--- config.mk ---
export PLATFORM = asap7
export DESIGN_NAME = dm_store_buffer
export DESIGN_NICKNAME = d
export VERILOG_FILES = /design/src/rtl/dm_pkg.sv /design/src/rtl/sb_fifo.sv /design/src/rtl/dm_store_buffer.sv
export SDC_FILE = /design/constraint.sdc
export NUM_CORES = 1
export LEC_CHECK = 0
export ABC_CLOCK_PERIOD_IN_PS = 580
export BUFFER_PORTS_ARGS = -buffer_cell BUFx2_ASAP7_75t_R
export CORE_MARGIN = 1
export CORE_UTILIZATION = 50
export CORNER = BC
export CTS_CLUSTER_SIZE = 12
export DETAILED_ROUTE_END_ITERATION = 16
export PLACE_DENSITY = 0.71
export SLEW_MARGIN = 20
export SYNTH_ARGS = -nofsm -noshare
export SYNTH_HDL_FRONTEND = slang
export SYNTH_SLANG_ARGS = --single-unit
--- constraint.sdc ---
# times in ps, capacitances in fF
create_clock -name clk -period 580 [get_ports clk]
set_clock_uncertainty 5 [all_clocks]
set_input_delay 29 -clock clk [delete_from_list [all_inputs] [get_ports clk]]
set_output_delay 29 -clock clk [all_outputs]
set_load 2 [all_outputs]
--- src/rtl/dm_pkg.sv ---
`default_nettype none
// ============================================================================
//  Module      : dm_pkg
//  Description : Shared size encodings and store-buffer entry layout for the
//                data-memory store buffer.
//  Revision    : 1.0  initial release
// ============================================================================
package dm_pkg;

   // Store/load size encoding, identical to DM DMin_Src
   localparam logic [1:0] SZ_WORD = 2'd0;
   localparam logic [1:0] SZ_HALF = 2'd1;
   localparam logic [1:0] SZ_BYTE = 2'd2;

   // One queued store
   typedef struct packed {
      logic [31:0] addr;
      logic [31:0] data;
      logic [1:0]  size;
      logic [31:0] pc;
   } sb_entry_t;

endpackage
`default_nettype wire

--- src/rtl/sb_fifo.sv ---
`default_nettype none
// ============================================================================
//  Module      : sb_fifo
//  Description : DEPTH-entry register-array FIFO of store entries. Exposes
//                every entry address and its valid bit so the parent can
//                search for word-address conflicts.
//  Revision    : 1.0  initial release
// ============================================================================
module sb_fifo
   import dm_pkg::*;
#(
   parameter int DEPTH = 4
) (
   input  logic                          clk,
   input  logic                          reset,
   input  logic                          push,
   input  sb_entry_t                     push_entry,
   input  logic                          pop,
   output sb_entry_t                     head_entry,
   output logic [$clog2(DEPTH):0]        count,
   output logic [DEPTH-1:0][31:0]        entry_addr,
   output logic [DEPTH-1:0]              entry_valid
);

   localparam int AW = $clog2(DEPTH);
   localparam logic [AW-1:0] C_PTR_ONE = AW'(1);
   localparam logic [AW:0]   C_CNT_ONE = (AW + 1)'(1);

   sb_entry_t        r_mem [DEPTH];
   logic [AW-1:0]    r_head;
   logic [AW-1:0]    r_tail;
   logic [AW:0]      r_count;
   logic [DEPTH-1:0] r_valid;

   // Payload storage; contents are don't-care until the valid bit is set
   always_ff @(posedge clk) begin
      if (push) begin
         r_mem[r_tail] <= push_entry;
      end
   end

   // Pointers, occupancy and per-entry valid bits; pointers wrap naturally
   always_ff @(posedge clk) begin
      if (reset) begin
         r_head  <= '0;
         r_tail  <= '0;
         r_count <= '0;
         r_valid <= '0;
      end else begin
         if (push) begin
            r_valid[r_tail] <= 1'b1;
            r_tail          <= r_tail + C_PTR_ONE;
         end
         if (pop) begin
            r_valid[r_head] <= 1'b0;
            r_head          <= r_head + C_PTR_ONE;
         end
         if (push && !pop) begin
            r_count <= r_count + C_CNT_ONE;
         end else if (pop && !push) begin
            r_count <= r_count - C_CNT_ONE;
         end
      end
   end

   assign head_entry  = r_mem[r_head];
   assign count       = r_count;
   assign entry_valid = r_valid;

   generate
      for (genvar i = 0; i < DEPTH; i++) begin : g_addr
         assign entry_addr[i] = r_mem[i].addr;
      end
   endgenerate

endmodule
`default_nettype wire

--- src/rtl/dm_store_buffer.sv ---
`default_nettype none
// ============================================================================
//  Module      : dm_store_buffer
//  Description : Store buffer between the M-stage register and DM. Queues
//                stores, drains them through DM's single port when no load
//                needs it, and stalls loads that hit a pending store word.
//                Optional macro DM_STBUF_BYPASS_EN: a store arriving with the
//                FIFO empty and no load present writes DM directly.
//  Revision    : 1.0  initial release
// ============================================================================
module dm_store_buffer
   import dm_pkg::*;
#(
   parameter int DEPTH = 4
) (
   input  logic                    clk,
   input  logic                    reset,
   input  logic                    st_valid,
   input  logic [31:0]             st_addr,
   input  logic [31:0]             st_data,
   input  logic [1:0]              st_size,
   input  logic [31:0]             st_pc,
   output logic                    st_ready,
   input  logic                    ld_valid,
   input  logic [31:0]             ld_addr,
   output logic                    ld_stall,
   output logic [31:0]             dm_addr,
   output logic [31:0]             dm_wd,
   output logic                    dm_we,
   output logic [31:0]             dm_pc,
   output logic [31:0]             dm_src,
   output logic [$clog2(DEPTH):0]  sb_count,
   output logic                    sb_empty
);

   localparam logic [$clog2(DEPTH):0] C_FULL = ($clog2(DEPTH) + 1)'(DEPTH);

   sb_entry_t              w_head;
   sb_entry_t              w_push_entry;
   logic [DEPTH-1:0][31:0] w_entry_addr;
   logic [DEPTH-1:0]       w_entry_valid;
   logic                   w_conflict;
   logic                   w_load_grant;
   logic                   w_bypass;
   logic                   w_push;
   logic                   w_pop;

   assign w_push_entry = '{addr: st_addr, data: st_data, size: st_size, pc: st_pc};

   sb_fifo #(.DEPTH(DEPTH)) u_fifo (
      .clk         (clk),
      .reset       (reset),
      .push        (w_push),
      .push_entry  (w_push_entry),
      .pop         (w_pop),
      .head_entry  (w_head),
      .count       (sb_count),
      .entry_addr  (w_entry_addr),
      .entry_valid (w_entry_valid)
   );

   assign sb_empty = (sb_count == '0);
   assign st_ready = (sb_count != C_FULL);

   // Word-granular search of already-queued stores; size ignored on purpose
   always_comb begin
      w_conflict = 1'b0;
      for (int i = 0; i < DEPTH; i++) begin
         if (w_entry_valid[i] && (w_entry_addr[i][31:2] == ld_addr[31:2])) begin
            w_conflict = 1'b1;
         end
      end
      w_conflict = w_conflict && ld_valid;
   end

   assign ld_stall     = w_conflict;
   assign w_load_grant = ld_valid && !w_conflict;

`ifdef DM_STBUF_BYPASS_EN
   assign w_bypass = st_valid && sb_empty && !ld_valid;
`else
   assign w_bypass = 1'b0;
`endif

   assign w_push = st_valid && st_ready && !w_bypass;
   // A conflicting load does not block the drain, so stalls always resolve
   assign w_pop  = !w_load_grant && !sb_empty && !reset;

   // DM port mux: granted load, then FIFO head, then direct store, else idle
   always_comb begin
      dm_addr = ld_addr;
      dm_wd   = '0;
      dm_we   = 1'b0;
      dm_pc   = '0;
      dm_src  = '0;
      if (w_load_grant) begin
         dm_addr = ld_addr;
      end else if (!sb_empty) begin
         dm_addr = w_head.addr;
         dm_wd   = w_head.data;
         dm_pc   = w_head.pc;
         dm_src  = {30'd0, w_head.size};
         dm_we   = !reset;
      end else if (w_bypass) begin
         dm_addr = st_addr;
         dm_wd   = st_data;
         dm_pc   = st_pc;
         dm_src  = {30'd0, st_size};
         dm_we   = !reset;
      end
   end

endmodule
`default_nettype wire

Word-level counts from Yosys, hierarchy flattened --
Memory sizes are Yosys's and may differ from the RTL's. A register that Yosys moved wholly into a read port is not among the register bits. Cells that the tools add are included.
Cells by class: mux-type cells 27, equal/unequal tests 5, add/sub/neg operators 4, divide/modulo/power cells 0, reduce and logical (&&, ||, !) cells 21, bitwise gates (word level) 3, order comparisons 4, multiply operators 0, shifts and indexed selects 0
Operators with widths (number):
- 32-bit two-way mux | 6
- 30-bit equality test | 4
- 1-bit logical AND | 13
- 4-bit two-way mux | 3
- 1-bit two-way mux | 10
- 2-bit two-way mux | 4
- 1-bit zero test | 6
- 2-bit by 3-bit less-than comparator with 1-bit output, second input constant | 2
- 3-bit two-way mux | 2
- 2-bit by 1-bit adder with 2-bit output, second input constant | 2
- 4-bit AND | 1
- 1-bit demux with 2-bit select | 2
- 2-bit by 1-bit >= comparator with 1-bit output, second input constant | 2
- 4-bit NOT | 1
- 4-bit bitwise OR | 1
- 3-bit by 1-bit adder with 3-bit output, second input constant | 1
- 3-bit zero test | 1
- 3-bit inequality test, second input constant | 1
- 3-bit by 1-bit subtractor with 3-bit output, second input constant | 1
- 2-bit nonzero test | 1
Storage, ports and cells: latch bits 0, register bits after elaboration 11, ROM bits 0, memories kept 1, word-level logic and storage cells 69, bits of input ports 134, memory bits (writable) 392, output and inout port bits 135
Memories:
- u_fifo.r_mem | depth 4, width 98, read ports 5, clocked after Yosys merged registers in 1, wr ports 1, line sb_fifo.sv:29 | sb_entry_t r_mem [DEPTH];

Longest topological paths before layout --
Gate-level depths: netlist of the first run. An unclocked memory read counts as a cell.
word-level depth 16, mapped depth 10

Hierarchy --
A second synthesis of the first run with hierarchy kept.
Second synthesis, totals: cell total of the unflattened synthesis 2927, area total of the unflattened synthesis 337.921 µm²
Modules (own cells, without submodules):
- sb_fifo | cells each 2275, area each 271.611 µm², instances 1
- dm_store_buffer | cells each 652, area each 66.310 µm², instances 1

Least setup slack after synthesis of the first run --
Ideal clock, no wire load.
kind reg2out, start mem u_fifo.r_mem[2][88] (netlist bit), end out dm_addr[10], arrival time 265.6 ps, path slack 280.4 ps, required time 546.0 ps, cell stages (with the launch flop) 10, path through DFFHQNx1 > AND2x2 > OR5x1 > OR5x1 > OR3x1 > OA33x2 > AO33x2 > BUFx6f > BUFx2 > AO21x1
RTL lines:
- from (decl) | line sb_fifo.sv:29
- to (decl) | line dm_store_buffer.sv:27 | output logic [31:0] dm_addr,

==> results.sh, run 1 <==
export IMPL_max_stage_delay_ps=82
export IMPL_critPathLaunch="u_fifo.r_mem[0][74]"
export IMPL_grt_pass1_wl_um=11940
export IMPL_critPathMaxFanout=49
export IMPL_critPathRequiredTime_ps=546
export IMPL_grt_usage_pct=12.75
export IMPL_drive_gt1_share_pct=36.90
export IMPL_yosysMostFrequentCell="AO21x1"
export IMPL_crit_arrival_ps=444
export IMPL_hold_start="st_data[21]"
export IMPL_fp_dieH_um=26.89
export IMPL_path_cells="AO22x1, OR5x1, OR5x1, NOR3x1, AO32x1, OA33x2, BUFx3, OA21x2, BUFx2"
export IMPL_m3_length_um=3905
export IMPL_io_buffer_count=238
export IMPL_post_cts_resized=0
export IMPL_num_vias=24290
export IMPL_start_util_pct=50.75
export IMPL_m2_length_um=2755
export IMPL_path_clk_slew_ps=11
export IMPL_crit_type="flop to output pin"
export IMPL_synthCells=2537
export IMPL_leakagePower_nw=220.9
export IMPL_pre_cts_ws_ps=178.1
export IMPL_hold_path_depth=5
export IMPL_cp_slowest_cell="OA33x2"
export IMPL_fin_tns_setup_ps=0
export IMPL_num_rows=91
export IMPL_fill_cells=3070
export IMPL_cp_start_kind="flop"
export IMPL_clock_latency_ps=72
export IMPL_synth_flop_cell="DFFHQNx1"
export IMPL_seq_area_frac_synth_pct=38.13
export IMPL_finalWorstSetupSlack_ps=102.1
export IMPL_multiInputGateArea_um2=164.7
export IMPL_wire_per_inst_um=2.445
export IMPL_cts_htree_levels=2
export IMPL_cts_tree="done"
export IMPL_gp_congestion=0.6462
export IMPL_top_layer_used="M6"
export IMPL_vias_per_cell=7.531
export IMPL_antenna_left=0
export IMPL_avgSynthCellArea_um2=0.1221
export IMPL_drt_total_wl_um=7886
export IMPL_finalPower_mw=4.554
export IMPL_ys_seq_elements=405
export IMPL_rsz0062_at_grt="false"
export IMPL_synth_warnings=1
export IMPL_die_w_um=26.89
export IMPL_maxCapViolations=0
export IMPL_p_per_area_nw_per_um2=12550
export IMPL_ioPinCount=269
export IMPL_drtIter0Drc=621
export IMPL_core_area_um2=610.3
export IMPL_reg2reg_depth=8
export IMPL_hold_viol=0
export IMPL_hold_path_class="input pin to flop"
export IMPL_dp_hpwl_um=5226
export IMPL_reg2reg_from="u_fifo.count[0]"
export IMPL_grt_max_degree=111
export IMPL_yosys_top_cells_area="DFFHQNx1, AO21x1, NOR2x1"
export IMPL_nNetsFinal=3166
export IMPL_synth_cell_types=35
export IMPL_drc=0
export IMPL_cp_common_cell="OR5x1"
export IMPL_drv_slew=0
export IMPL_drtPass1Iterations=6
export IMPL_fin_crit_sh_pct=82.40
export IMPL_async_flop_share_pct=0
export IMPL_clockBufferDepth=3
export IMPL_tightest_slew_ps=224.0
export IMPL_cts_made_buffers=39
export IMPL_synth_top_area_share_pct=38.13
export IMPL_netlist_area_um2=309.7
export IMPL_post_cts_setup_buffer_count=0
export IMPL_endpoint_kind="output pin"
export IMPL_clock_sinks=405
export IMPL_regArea_um2=118.1
export IMPL_ir_drop_uv=3965
export IMPL_grt_pass1_vias=22740
export IMPL_cts_hold_buf=402
export IMPL_wl_m4_um=787
export IMPL_clock_root_buffer="BUFx8"
export IMPL_gr_total_overflow=0
export IMPL_relSlewSlack_pct=29.99
export IMPL_yosysTopAreaCell="DFFHQNx1"
export IMPL_status="finished, final reports clean"
export IMPL_period_minus_slack_ps=477.9
export IMPL_area_growth_pct=17.17
export IMPL_setup_viol=0
export IMPL_die_area_um2=723.0
export IMPL_synth_common_cells="AO21x1, NOR2x1, DFFHQNx1"
export IMPL_fmax_mhz=2092
export IMPL_diodes=0
report_power, final:
| group | leakage [nW] | internal, mW | switching [mW] |
|---|---|---|---|
| logic | 146 | 0.897 | 0.621 |
| registers | 61.9 | 1.62 | 0.371 |
| clock network | 13.1 | 0.625 | 0.420 |
| total | 221 | 3.14 | 1.41 |
layout by cell type (no fill, tap or decap), drive strengths merged, types with 2 or more instances in the layout:
| cell | count |
|---|---|
| DFFHQN | 405 |
| NAND2 | 202 |
| AND3 | 8 |
| AND4 | 3 |
| OAI22 | 20 |
| AND2 | 23 |
| AO33 | 2 |
| OR4 | 41 |
| XOR2 | 4 |
| NOR2 | 446 |
| TIELO | 30 |
| INV | 219 |
| OA33 | 3 |
| OR3 | 16 |
| AO21 | 455 |
| BUF | 715 |
| NOR3 | 5 |
| XNOR2 | 65 |
| AO221 | 6 |
| OA21 | 99 |
| AOI211 | 2 |
| AO22 | 27 |
| OR5 | 29 |
| OA211 | 200 |
| OR2 | 11 |
state kept, by name, indices dropped and copies added (netlist names), named ones only:
name and cells:
u_fifo.count 3, u_fifo.entry_valid 4, u_fifo.r_head 2, u_fifo.r_mem 392, u_fifo.r_tail 2
metal layers:
layer	up-vias	global-route usage [%]
M1	9415	-
M2	12910	27.75
M3	1621	26.77
M4	341	2.934
M5	2	4.543
M6	0	0
M7	-	0
final timing paths:
kind,slack (ps),to
worst max-delay path,102,dm_pc[23]
worst min-delay path,5,u_fifo.r_mem[0][55]
worst min register to register,41,u_fifo.r_mem[0][40]
worst max register to register,225,u_fifo.r_mem[0][80]
cells by family (layout without fill, tap and decap cells):
| group | Yosys count | after routing | synth area share [%] |
|---|---|---|---|
| xor gates and xnor gates | 69 | 69 | 3.620 |
| other | 1 | 30 | 0.01412 |
| buffers and inverters | 458 | 935 | 8.845 |
| AOI/OAI and AO/OA | 820 | 820 | 26.65 |
| DFF | 405 | 405 | 38.13 |
| and+or+nand+nor | 784 | 784 | 22.74 |
critical path, delay by kind of cell (launching register included):
| kind | cells | cell delay [ps] |
|---|---|---|
| AO/OA/AOI/OAI | 4 | 155 |
| buffers and inverters | 2 | 63 |
| flip-flops | 1 | 55 |
| AND/OR/NAND/NOR | 3 | 79 |
cell type report:
| class | instances | area share, % |
|---|---|---|
| clock buffer | 50 | 3.580 |
| sequential | 405 | 32.55 |
| multi-input combinational | 1673 | 45.37 |
| tap | 182 | 1.462 |
| inverter | 218 | 2.631 |
| clock inverter | 2 | 0.1446 |
| timing repair buffer | 665 | 13.89 |
| tie | 30 | 0.3616 |
per-stage QoR:
step / instance area [um^2] / utilization [%] / cells / hold slack (ps)
6_report: 362.9 / 59.46 / 3225 / 5.340
2_1_floorplan: 311.0 / - / 2566 / 18.73
5_1_grt: 362.9 / 59.46 / 3225 / 0.7565
3_3_place_gp: 318.8 / 52.24 / 2767 / 36.94
3_5_place_dp: 318.8 / 52.24 / 2767 / 37.37
4_1_cts: 361.6 / 59.25 / 3221 / 0.1573
Power figures use the tool's default switching activity.
==> run 2, diff against run 1 <==
--- a/config.mk
+++ b/config.mk
@@ -5,14 +5,14 @@
 export SDC_FILE = /design/constraint.sdc
 export NUM_CORES = 1
 export LEC_CHECK = 0
-export ABC_CLOCK_PERIOD_IN_PS = 580
+export ABC_CLOCK_PERIOD_IN_PS = 400
 export BUFFER_PORTS_ARGS = -buffer_cell BUFx2_ASAP7_75t_R
 export CORE_MARGIN = 1
 export CORE_UTILIZATION = 50
 export CORNER = BC
 export CTS_CLUSTER_SIZE = 12
 export DETAILED_ROUTE_END_ITERATION = 16
-export PLACE_DENSITY = 0.71
+export PLACE_DENSITY = 0.74
 export SLEW_MARGIN = 20
 export SYNTH_ARGS = -nofsm -noshare
 export SYNTH_HDL_FRONTEND = slang
==> constraint.sdc (replaced) <==
# times in ps, capacitances in fF
create_clock -name clk -period 400 [get_ports clk]
set_clock_uncertainty 5 [all_clocks]
set_input_delay 20 -clock clk [delete_from_list [all_inputs] [get_ports clk]]
set_output_delay 20 -clock clk [all_outputs]
set_load 2 [all_outputs]
==> results.sh, run 2 (same netlist as run 1, synthesis figures left out) <==
export IMPL_critPathRequiredTime_ps=375
export IMPL_layout_commonest_cell="BUFx2"
export IMPL_power_internal_mw=4.560
export IMPL_grt_pass1_vias=23730
export IMPL_fmax_mhz=2542
export IMPL_gp_congestion=0.6683
export IMPL_num_rows=91
export IMPL_drtPass1Iterations=4
export IMPL_hold_start="st_valid"
export IMPL_postPlaceCellArea_um2=321.4
export IMPL_drive_gt1_share_pct=39.45
export IMPL_ioPinCount=269
export IMPL_dp_hpwl_um=5270
export IMPL_antenna_left=0
export IMPL_nNetsFinal=3292
export IMPL_clockBufferDepth=3
export IMPL_clock_sinks=405
export IMPL_crit_arrival_ps=368
export IMPL_p_clk_share_pct=22.6
export IMPL_p_per_area_nw_per_um2=17780
export IMPL_grt_usage_pct=13.14
export IMPL_area_growth_pct=20.33
export IMPL_critPathLaunch="u_fifo.r_mem[0][79]"
export IMPL_reg2reg_from="u_fifo.count[0]"
export IMPL_path_clk_slew_ps=11
export IMPL_die_w_um=26.89
export IMPL_top_register="u_fifo.r_mem"
export IMPL_cts_made_buffers=39
export IMPL_r2r_slack_ps=78
export IMPL_switchingPower_mw=2.069
export IMPL_start_util_pct=50.75
export IMPL_cts_htree_levels=2
export IMPL_clock_latency_ps=73
export IMPL_switching_share_pct=31.21
export IMPL_leakagePower_nw=228.5
export IMPL_period_minus_slack_ps=393.5
export IMPL_cts_tree="done"
export IMPL_clock_root_buffer="BUFx8"
export IMPL_ir_drop_uv=5029
export IMPL_rsz0062_at_grt="false"
export IMPL_drv_slew=0
export IMPL_hold_viol=0
export IMPL_cp_start_kind="flop"
export IMPL_critPathMaxFanout=35
export IMPL_crit_type="flop to output pin"
export IMPL_num_vias=25230
export IMPL_relSlewSlack_pct=57.19
export IMPL_vias_per_cell=7.536
export IMPL_hold_path_depth=5
export IMPL_endpoint_kind="output pin"
export IMPL_worst_r2r_endpoint="u_fifo.r_mem[0][7]"
export IMPL_gr_total_overflow=0
export IMPL_tightest_slew_ps=137.0
export IMPL_fin_tns_setup_ps=0
export IMPL_hold_path_class="input pin to flop"
export IMPL_fin_crit_sh_pct=98.36
export IMPL_status="finished, final reports clean"
export IMPL_io_buffer_count=238
export IMPL_diodes=0
export IMPL_setup_worst_path_end="dm_addr[18]"
export IMPL_die_area_um2=723.0
export IMPL_combPwrFrac_pct=34.0
export IMPL_reg2reg_depth=8
export IMPL_wire_per_inst_um=2.435
export IMPL_fin_area_um2=372.7
export IMPL_grt_pass1_wl_um=12350
export IMPL_final_cell_mix="BUFx2, AO21x1, NOR2x1"
export IMPL_drtIter0Drc=605
export IMPL_power_frac_seq_pct=43.4
export IMPL_grt_max_degree=99
export IMPL_drc=0
export IMPL_largest_reg_flops=392
export IMPL_fill_cells=3020
export IMPL_maxCapViolations=0
export IMPL_core_area_um2=610.3
export IMPL_setup_viol=0
export IMPL_drt_total_wl_um=8152
export IMPL_fp_dieH_um=26.89
## run 2: repair_timing
action | 4_1_cts | 5_1_grt
pin swaps | 1 | 5
hold endpoints to repair | 405 | 0
hold buffers | 501 | 0
gates cloned | 1 | 1
resized for setup | 0 | 5
setup buffers | 0 | 11
setup endpoints to repair | 32 | 50
## run 2: stage by stage
| stage | cells | power [mW] | hold slack (ps) | utilization, % | setup slack, ps |
|---|---|---|---|---|---|
| after floorplan | 2566 | 4.577 | 9.734 | - | 109.4 |
| after global placement | 2785 | 4.871 | 28.10 | 52.66 | 66.31 |
| after detailed placement | 2785 | 4.901 | 28.83 | 52.66 | 61.61 |
| after CTS | 3336 | 6.586 | 0.3824 | 60.81 | 1.999 |
| after global routing | 3348 | 6.797 | 1.891 | 61.07 | 0.05024 |
| final | 3348 | 6.628 | 6.028 | 61.07 | 6.548 |
## run 2: critical path, stage by stage, from the launching register on
cell and delay (ps):
DFFHQNx2 48, XNOR2x2 27, OR5x1 33, OR5x1 38
NOR3x1 12, AO32x1 25, OA33x2 30, BUFx24 24
OA21x2 21, AO21x1 12, BUFx2 15
## run 2: cell type report
cell class	instances	area, um^2	area share, %
multi-input combinational	1674	164.8	44.22
clock buffer	47	12.52	3.360
timing repair buffer	790	60.43	16.21
clock inverter	2	0.5832	0.1565
inverter	218	9.550	2.562
tap	182	5.307	1.424
sequential	405	118.2	31.71
tie	30	1.312	0.3521
## run 2: metal layers
metal / vias to the layer above / track usage (%) / wire, um
M7: - / 0.5608 / 42
M6: 16 / 0.09403 / 6
M5: 18 / 4.537 / 432
M4: 356 / 3.586 / 916
M3: 1766 / 27.44 / 3986
M2: 13410 / 27.95 / 2766
M1: 9666 / - / -
## run 2: power by group through the flow
stage	Clock [mW]	Sequential, mW	Combinational, mW
floorplan	0	2.80	1.78
global placement	0	2.90	1.97
detailed placement	0	2.91	1.99
CTS	1.50	2.88	2.21
global route	1.55	2.90	2.34
finish	1.50	2.88	2.25
## run 2: worst min-delay path by stage
stage,slack [ps],endpoint
final,6,u_fifo.count[1]
after global routing,2,u_fifo.count[1]
after CTS,0.4,u_fifo.r_mem[2][63]
after detailed placement,29,u_fifo.r_tail[0]
after global placement,28,u_fifo.r_tail[0]
after floorplan,10,u_fifo.r_tail[0]
==> run 3, diff against run 2 <==
--- a/config.mk
+++ b/config.mk
@@ -16,4 +16,6 @@
 export SLEW_MARGIN = 20
 export SYNTH_ARGS = -nofsm -noshare
 export SYNTH_HDL_FRONTEND = slang
+export SYNTH_HIERARCHICAL = 1
+export SYNTH_MINIMUM_KEEP_SIZE = 0
 export SYNTH_SLANG_ARGS = --single-unit
==> results.sh, run 3 <==
export IMPL_postPlaceCellArea_um2=337.1
export IMPL_crit_type="flop to output pin"
export IMPL_nNetsFinal=3494
export IMPL_switching_share_pct=31.78
export IMPL_grt_max_degree=99
export IMPL_num_rows=95
export IMPL_synth_warnings=33
export IMPL_diodes=0
export IMPL_clock_sinks=405
export IMPL_power_internal_mw=5.036
export IMPL_fin_crit_sh_pct=98.62
export IMPL_relSlewSlack_pct=44.41
export IMPL_vias_per_cell=7.459
export IMPL_grt_usage_pct=12.79
export IMPL_num_vias=26900
export IMPL_critPathRequiredTime_ps=375
export IMPL_gp_congestion=0.6838
export IMPL_top_register="u_fifo/r_mem"
export IMPL_layout_commonest_cell="BUFx2"
export IMPL_fp_dieH_um=27.97
export IMPL_path_cells="INVx1, XOR2x2, OR4x1, OR4x1, OR5x1, OA22x2, AND4x1, OR3x1, BUFx2"
export IMPL_cp_slowest_cell="OA22x2"
export IMPL_status="finished, final reports clean"
export IMPL_critPathMaxFanout=32
export IMPL_hold_viol=0
export IMPL_start_util_pct=50.74
export IMPL_combPwrFrac_pct=38.9
export IMPL_fin_tns_setup_ps=0
export IMPL_synthCells=2919
export IMPL_antenna_left=0
export IMPL_cts_made_buffers=39
export IMPL_clock_latency_ps=71
export IMPL_largest_reg_flops=392
export IMPL_rsz0062_at_grt="false"
export IMPL_power_frac_seq_pct=40.7
export IMPL_grt_pass1_vias=25450
export IMPL_p_clk_share_pct=20.5
export IMPL_switchingPower_mw=2.346
export IMPL_die_w_um=27.97
export IMPL_grt_pass1_wl_um=13080
export IMPL_dp_hpwl_um=5575
export IMPL_clockBufferDepth=3
export IMPL_hold_path_class="input pin to flop"
export IMPL_wl_m4_um=1018
export IMPL_die_area_um2=782.5
export IMPL_area_growth_pct=13.86
export IMPL_io_buffer_count=238
export IMPL_path_clk_slew_ps=12
export IMPL_drive_gt1_share_pct=35.99
export IMPL_drt_total_wl_um=8656
export IMPL_tightest_slew_ps=177.9
export IMPL_ir_drop_uv=6054
export IMPL_drc=0
export IMPL_drv_slew=0
export IMPL_cts_tree="done"
export IMPL_m2_length_um=2966
export IMPL_drtPass1Iterations=4
export IMPL_multiInputGateArea_um2=174.4
export IMPL_leakagePower_nw=236.4
export IMPL_max_stage_delay_ps=54
export IMPL_period_minus_slack_ps=394.5
export IMPL_p_per_area_nw_per_um2=19220
export IMPL_gr_total_overflow=0
export IMPL_ioPinCount=269
export IMPL_fill_cells=3379
export IMPL_utilization_pct=57.77
export IMPL_crit_arrival_ps=369
export IMPL_final_cell_mix="BUFx2, AO21x1, DFFHQNx1"
export IMPL_avgSynthCellArea_um2=0.1156
export IMPL_netlist_area_um2=337.3
export IMPL_fmax_mhz=2535
export IMPL_clock_root_buffer="BUFx8"
export IMPL_cp_start_kind="flop"
export IMPL_drtIter0Drc=602
export IMPL_endpoint_kind="output pin"
export IMPL_m3_length_um=4263
export IMPL_regArea_um2=118.1
export IMPL_maxCapViolations=0
export IMPL_fin_area_um2=384.1
export IMPL_cts_htree_levels=2
export IMPL_wire_per_inst_um=2.400
export IMPL_cp_common_cell="OR4x1"
export IMPL_setup_viol=0
export IMPL_core_area_um2=664.8
## run 3: per-stage QoR
step           cells  hold WS [ps]  power (mW)  worst slack [ps]
4_1_cts         3606         1.240       7.345             2.998
5_1_grt         3606         3.922       7.573           0.01096
2_1_floorplan   2948         9.734       5.390             37.70
6_report        3606         4.478       7.382             5.519
3_5_place_dp    3095         29.41       5.599             62.61
3_3_place_gp    3095         29.15       5.561             67.06
## run 3: critical path, delay by kind of cell (launching register included)
kind	cells	cell delay (ps)
xor gates and xnor gates	1	23
buffers and inverters	2	31
and+or+nand+nor	5	139
DFF	1	40
AOI/OAI and AO/OA	1	54
## run 3: layout make-up
cell class | count | share of cell area (%)
Tap cell | 238 | 1.807
Clock buffer | 49 | 3.428
Inverter | 346 | 3.952
Tie cell | 30 | 0.3416
Sequential cell | 405 | 30.76
Multi-Input combinational cell | 1803 | 45.41
Timing Repair Buffer | 735 | 14.30
## run 3: path summary, 6_finish.rpt
path | start | to | slack, ps | cells past startpoint
worst min-delay path | st_valid | u_fifo/r_tail[1] | 4 | 5
worst max-delay path | u_fifo/r_mem[1][95] | dm_addr[24] | 6 | 9
worst max register to register | u_fifo/r_mem[0][79] | u_fifo/count[2] | 61 | 12
worst min register to register | u_fifo/r_mem[0][60] | u_fifo/r_mem[0][60] | 40 | 2
## run 3: layer usage
| layer | up-vias | track usage (%) | part of all wire (%) |
|---|---|---|---|
| M7 | - | 0.007086 | 0 |
| M6 | 0 | 0.007854 | 0.012 |
| M5 | 4 | 3.705 | 4.7 |
| M4 | 375 | 3.489 | 12 |
| M3 | 2024 | 27.28 | 49 |
| M2 | 14100 | 27.51 | 34 |
| M1 | 10390 | - | - |
## run 3: repair_timing
item | 4_1_cts | 5_1_grt
setup endpoints to repair | 66 | 57
setup buffers | 0 | 0
endpoints found under the hold margin | 405 | 0
pin swaps | 0 | 2
resized for setup | 3 | 2
hold buffers | 462 | 0
## run 3: power by group through the flow
stage	Clock (mW)	Sequential, mW	Combinational, mW
after CTS	1.52	3.00	2.82
after global routing	1.57	3.03	2.97
after global placement	0	3.03	2.53
final	1.51	3.00	2.87
after floorplan	0	3.00	2.39
after detailed placement	0	3.04	2.56
